<file path="src/rtl/regfile_pkg.sv">
// Shared constants for the integer register file.
// X31 is the hardwired zero register.
package regfile_pkg;
  localparam int WIDTH_DEF = 64;
  localparam int NREGS_DEF = 32;
  localparam int ADDR_W    = 5;
  localparam int ZERO_REG  = 31;
endpackage

</file>
<file path="src/rtl/regfile_if.sv">
// Write/read bundle of the register file.
// master drives indices and write data, slave returns read data.
interface regfile_if #(
  parameter int WIDTH  = 64,
  parameter int ADDR_W = 5
);
  logic              RegWrite;
  logic [ADDR_W-1:0] WriteRegister;
  logic [WIDTH-1:0]  WriteData;
  logic [ADDR_W-1:0] ReadRegister1;
  logic [ADDR_W-1:0] ReadRegister2;
  logic [WIDTH-1:0]  ReadData1;
  logic [WIDTH-1:0]  ReadData2;

  modport master (
    output RegWrite, WriteRegister, WriteData,
    output ReadRegister1, ReadRegister2,
    input  ReadData1, ReadData2
  );

  modport slave (
    input  RegWrite, WriteRegister, WriteData,
    input  ReadRegister1, ReadRegister2,
    output ReadData1, ReadData2
  );
endinterface

</file>
<file path="src/rtl/regfile_reg_en.sv">
// WIDTH-bit register of enabled D flip-flops.
// Asynchronous active-high clear.
module reg_en
  import regfile_pkg::*;
#(
  parameter int WIDTH = WIDTH_DEF
) (
  input  logic             clk,
  input  logic             reset,
  input  logic             en,
  input  logic [WIDTH-1:0] d,
  output logic [WIDTH-1:0] q
);

  always_ff @(posedge clk or posedge reset) begin
    if (reset)
      q <= '0;
    else if (en)
      q <= d;
  end

endmodule

</file>
<file path="src/rtl/regfile.sv">
// Two-read, one-write register file with zero register
// and same-cycle write-through bypass.
module regfile
  import regfile_pkg::*;
#(
  parameter int WIDTH = WIDTH_DEF,
  parameter int NREGS = NREGS_DEF
) (
  input logic      clk,
  input logic      reset,
  regfile_if.slave bus
);

  localparam int AW = $clog2(NREGS);
  localparam logic [AW-1:0] ZR = AW'(NREGS - 1);

  logic [NREGS-1:0] en;
  logic [WIDTH-1:0] regs [NREGS];
  logic             wr_ok;
  logic [WIDTH-1:0] rd1;
  logic [WIDTH-1:0] rd2;

  assign wr_ok = bus.RegWrite && (bus.WriteRegister != ZR);

  always_comb begin
    en = '0;
    if (wr_ok)
      en[bus.WriteRegister] = 1'b1;
  end

  for (genvar i = 0; i < NREGS - 1; i++) begin : g_reg
    reg_en #(.WIDTH(WIDTH)) u_reg (
      .clk   (clk),
      .reset (reset),
      .en    (en[i]),
      .d     (bus.WriteData),
      .q     (regs[i])
    );
  end

  assign regs[NREGS-1] = '0;

  // Reset forces zero so bypassed data cannot leak out.
  always_comb begin
    rd1 = regs[bus.ReadRegister1];
    if (wr_ok && bus.ReadRegister1 == bus.WriteRegister)
      rd1 = bus.WriteData;
    if (reset)
      rd1 = '0;
  end

  always_comb begin
    rd2 = regs[bus.ReadRegister2];
    if (wr_ok && bus.ReadRegister2 == bus.WriteRegister)
      rd2 = bus.WriteData;
    if (reset)
      rd2 = '0;
  end

  assign bus.ReadData1 = rd1;
  assign bus.ReadData2 = rd2;

endmodule
</file>
<file path="src/flat_wrapper.sv">
// flat-port wrapper written by rule: the top's interface ports become plain ports
module regfile_flat import regfile_pkg::*;
#(
  parameter int WIDTH = WIDTH_DEF,
  parameter int NREGS = NREGS_DEF
)
  (clk, reset, bus_RegWrite, bus_WriteRegister, bus_WriteData, bus_ReadRegister1, bus_ReadRegister2, bus_ReadData1, bus_ReadData2);
  regfile_if #(.WIDTH(WIDTH)) bus_i ();
  input logic clk;
  input logic reset;
  input wire logic [$bits(bus_i.RegWrite)-1:0] bus_RegWrite;
  input wire logic [$bits(bus_i.WriteRegister)-1:0] bus_WriteRegister;
  input wire logic [$bits(bus_i.WriteData)-1:0] bus_WriteData;
  input wire logic [$bits(bus_i.ReadRegister1)-1:0] bus_ReadRegister1;
  input wire logic [$bits(bus_i.ReadRegister2)-1:0] bus_ReadRegister2;
  output wire logic [$bits(bus_i.ReadData1)-1:0] bus_ReadData1;
  output wire logic [$bits(bus_i.ReadData2)-1:0] bus_ReadData2;
  assign bus_i.RegWrite = bus_RegWrite;
  assign bus_i.WriteRegister = bus_WriteRegister;
  assign bus_i.WriteData = bus_WriteData;
  assign bus_i.ReadRegister1 = bus_ReadRegister1;
  assign bus_i.ReadRegister2 = bus_ReadRegister2;
  assign bus_ReadData1 = bus_i.ReadData1;
  assign bus_ReadData2 = bus_i.ReadData2;
  regfile #(.WIDTH(WIDTH), .NREGS(NREGS)) u_core (.clk(clk), .reset(reset), .bus(bus_i));
endmodule
</file>
<file path="config.mk">
export PLATFORM = asap7
export DESIGN_NAME = regfile_flat
export DESIGN_NICKNAME = d
export VERILOG_FILES = /design/src/rtl/regfile_pkg.sv /design/src/rtl/regfile_if.sv /design/src/rtl/regfile_reg_en.sv /design/src/rtl/regfile.sv /design/src/flat_wrapper.sv
export SDC_FILE = /design/constraint.sdc
export NUM_CORES = 2
export LEC_CHECK = 0
export BUFFER_PORTS_ARGS = -buffer_cell BUFx2_ASAP7_75t_R
export CORE_MARGIN = 0.75
export CORE_UTILIZATION = 69
export CORNER = BC
export CTS_CLUSTER_DIAMETER = 15
export DETAILED_ROUTE_END_ITERATION = 10
export PLACE_DENSITY = 0.89
export SLEW_MARGIN = 20
export SYNTH_ARGS = -nofsm -noshare
export SYNTH_HDL_FRONTEND = slang
export SYNTH_SLANG_ARGS = --single-unit
</file>
<file path="constraint.sdc">
# times in ps, capacitances in fF
create_clock -name clk -period 6010 [get_ports clk]
set_input_delay 1202 -clock clk [delete_from_list [all_inputs] [get_ports clk]]
set_output_delay 1202 -clock clk [all_outputs]
set_load 2 [all_outputs]
</file>
==> parameters.txt <==
Parameter                              Value

Setup path
  Startpoint Class ... input port
  Critical path class ... in -> out
  Cell family with the largest share of critical-path delay ... buffers and inverters
  Arrival time at the worst endpoint ... 1824 ps
  Crit path top cell by count ... BUFx6f_ASAP7_75t_R
  Cells along the critical path ... BUFx8, BUFx3, BUFx6f, BUFx6f, OA211x2, AO21x1, AO222x2, AO22x1, OA31x2, BUFx2
  Endpoint type of the worst setup path ... output pin
  CP peak stage delay ... 72 ps
  Slowest cell on the critical path ... BUFx6f_ASAP7_75t_R
  Critical path data required time ... 4808 ps
  WP buf/inv ... 5
  Maximum net fanout on the critical path ... 114

Route
  Detailed-routing iteration count for the pre-antenna-repair pass ... 7
  Number of antenna-violating nets in the routed design ... 0
  Wire per inst ... 3.57 um
  Number of DRC markers after the initial detailed-route iteration ... 5760
  Vias after detailed routing ... 149000
  Post-detailed-route via-to-cell ratio ... 9.49
  WL final ... 56.0 mm
  Detailed-route DRC error count ... 0

Synthesis
  Warnings, synthesis ... 1
  Flop and latch count out of synthesis ... 1984
  Synthesized instance count ... 14000
  Number of distinct standard cells referenced by the synthesized netlist ... 33
  Proportion of register bits with asynchronous set or reset after synthesis ... 100%
  Main synth FF type ... DFFASRHQNx1_ASAP7_75t_R
  Post-Synthesis Cell Area ... 0.00186 mm^2
  Seq/Total Area, Yosys ... 40.4%
  Syn_area_per_cell ... 0.133 um^2

Power
  Peak VDD IR ... 385 uV
  Areal power density over the cells ... 854 mW/mm^2
  Post-layout power ... 1670 uW
  Leakage power ... 1.05 uW

Layout
  Layout overhead on the synthesized area ... 5.03%
  Fraction of layout instances using a drive strength above 1 ... 33.7%
  Register containing the most flip-flops in the final layout ... u_core.g.u_reg.q
  Number of nets at the end of the flow ... 15100
  Non-filler instance count after layout ... 15700
  Commonest non-fill, non-tap cells in the layout ... NAND2x1_ASAP7_75t_R, OA21x2_ASAP7_75t_R, DFFASRHQNx1_ASAP7_75t_R, TIEHIx1_ASAP7_75t_R, OA211x2_ASAP7_75t_R
  Biggest registers after layout ... u_core.g.u_reg.q: 1984 flops
  Largest register FFs ... 1984
  Diodes inserted ... 0
  Most common cell after layout, fill and taps aside ... NAND2x1_ASAP7_75t_R

STA
  Period minus WS final ... 3026 ps
  RSZ-0062 raised after global routing ... no
  Rel. slew slack ... -8.60%
  Slack of the critical path ... 2984 ps
  Final-report setup violation count ... 0
  Hold violation count in the final report ... 0
  Max Transition Viols Final ... 49
  Max Freq ... 0.331 GHz
  Fin Clk Skew ... 0 ps
  Setup TNS ... 0 ps
  Worst-margin pin slew ... 348 ps
  Tcrit/Tclk final ... 50.3%

CTS
  Post-CTS setup-driven buffer insertion count ... 0
  Clock tree from TritonCTS ... built
  Total of cells resized after clock tree synthesis ... 0
  H-Tree Depth ... 3
  TritonCTS buffer count ... 102
  Buffer type at the clock tree root ... BUFx16f_ASAP7_75t_R
  Longest Clk Path Bufs ... 3
  Clock-pin transition on the worst setup and hold timing paths ... 15 ps
  Clock latency at the later pin of the worst-skew pair ... 87 ps
  Total number of clock tree sinks ... 1984
  Hold_buf cts ... 0

Global routing
  Via count of the first global-routing pass ... 125000
  Gr ovfl total ... 0
  First-pass GRT wire length ... 79.4 mm
  Maximum number of pins on one net before global-route repair ... 144
  Total global routing track utilization ... 22.8%

Die
  Placeable Area ... 0.00269 mm^2
  Row count ... 192
  Number of top-level pins ... 210
  Die boundary height ... 53.4 um
  Starting utilization of the core area ... 69.2%
  Die X-Extent ... 53.4 um
  Total die area ... 0.00286 mm^2

Flow run
  Max-cap violation count ... 0

Placed design
  Minimum setup slack after placement ... 3124 ps
  DP Cell Count ... 15500
  Weighted congestion reported at the end of routability-driven placement ... 0.597
  Half-perimeter wire length after placement ... 30.2 mm
  Number of buffers added on ports ... 209

Run status
  Outcome ... complete, but fails checks
  Failing checks ... max-slew violations

Min path
  Type of the most critical hold path ... reg -> reg
==> worst reg2reg max path, delay by kind of cell, from the launching register on <==
family           cells  stage delay [ps]
flip-flops           1               54
AO/OA/AOI/OAI        1               20
AND/OR/NAND/NOR      1               18
==> through the flow <==
step           hold WS (ps)  instance area (um^2)  util, %
2_1_floorplan          46.9                  1950        -
3_3_place_gp           47.7                  1890     70.3
3_5_place_dp           47.7                  1890     70.3
4_1_cts                48.4                  1950     72.5
5_1_grt                49.2                  1960     72.7
6_report               48.4                  1960     72.7
==> synthesized netlist by cell type, types with 48 or more instances <==
cell type                instances  area share [%]
OR4x1_ASAP7_75t_R              209             1.1
NOR2x1_ASAP7_75t_R             212             1.0
AO21x1_ASAP7_75t_R            1012             4.8
OAI22x1_ASAP7_75t_R             96            0.75
AND2x2_ASAP7_75t_R             165            0.78
OR3x1_ASAP7_75t_R              287             1.3
AO22x1_ASAP7_75t_R              48            0.34
BUFx3_ASAP7_75t_R              117            0.55
OA31x2_ASAP7_75t_R              57            0.67
DFFASRHQNx1_ASAP7_75t_R       1984              40
BUFx2_ASAP7_75t_R             1372             5.4
OA211x2_ASAP7_75t_R           1664              10
NAND2x1_ASAP7_75t_R           3045              14
OR2x2_ASAP7_75t_R               96            0.45
OAI21x1_ASAP7_75t_R             54            0.34
INVx1_ASAP7_75t_R              916             2.2
OA21x2_ASAP7_75t_R            2383              13
AND3x1_ASAP7_75t_R             107            0.50
==> kinds of logic (layout without fill, tap and decap cells) <==
kind of cell | after synthesis | after routing | synth area share [%]
compound gates | 5484 | 5484 | 31.7
simple gates | 4127 | 4127 | 19.6
other cells | 1 | 1984 | 0.00235
xor+xnor | 10 | 10 | 0.0861
flops | 1984 | 1984 | 40.4
buf+inv | 2431 | 1527 | 8.24
==> worst paths after layout <==
check | from | endpoint | slack [ps] | depth (start not counted)
max in group asynchronous | reset | u_core.g_reg[21].u_reg.q[42]$_DFFE_PP0P_ | 4496 | 6
setup / recovery | bus_ReadRegister2[0] | bus_ReadData2[17] | 2984 | 10
setup reg to reg | u_core.g_reg[30].u_reg.q[32]$_DFFE_PP0P_ | u_core.g_reg[30].u_reg.q[32]$_DFFE_PP0P_ | 5907 | 2
hold reg to reg | u_core.g_reg[1].u_reg.q[22]$_DFFE_PP0P_ | u_core.g_reg[1].u_reg.q[22]$_DFFE_PP0P_ | 48 | 2
min in group asynchronous | reset | u_core.g_reg[8].u_reg.q[28]$_DFFE_PP0P_ | 1146 | 2
hold / removal | u_core.g_reg[1].u_reg.q[22]$_DFFE_PP0P_ | u_core.g_reg[1].u_reg.q[22]$_DFFE_PP0P_ | 48 | 2
==> power by group <==
part           internal [uW]  switching, uW
registers                598           94.9
logic                    291            232
clock network            267            188
total                   1160            514
==> area by class of cell <==
| cell class | count | area (um^2) |
|---|---|---|
| Sequential cell | 1984 | 752 |
| Timing Repair Buffer | 420 | 43.7 |
| Tie cell | 1984 | 86.8 |
| Fill cell | 13400 | 735 |
| Tap cell | 578 | 16.9 |
| Multi-Input combinational cell | 9621 | 959 |
| Clock buffer | 151 | 52.8 |
| Inverter | 919 | 40.6 |
| Clock inverter | 37 | 3.92 |
==> layer usage <==
metal  vias up  wire, um  global-route usage, %
M1       48300         -                      -
M5         130      2300                   5.63
M6          14       167                  0.121
M3       19400     26800                   46.2
M7           -        23                 0.0656
M4        2095     13800                   11.0
M2       79000     12900                   49.7
(Power assumes the default switching activity.)
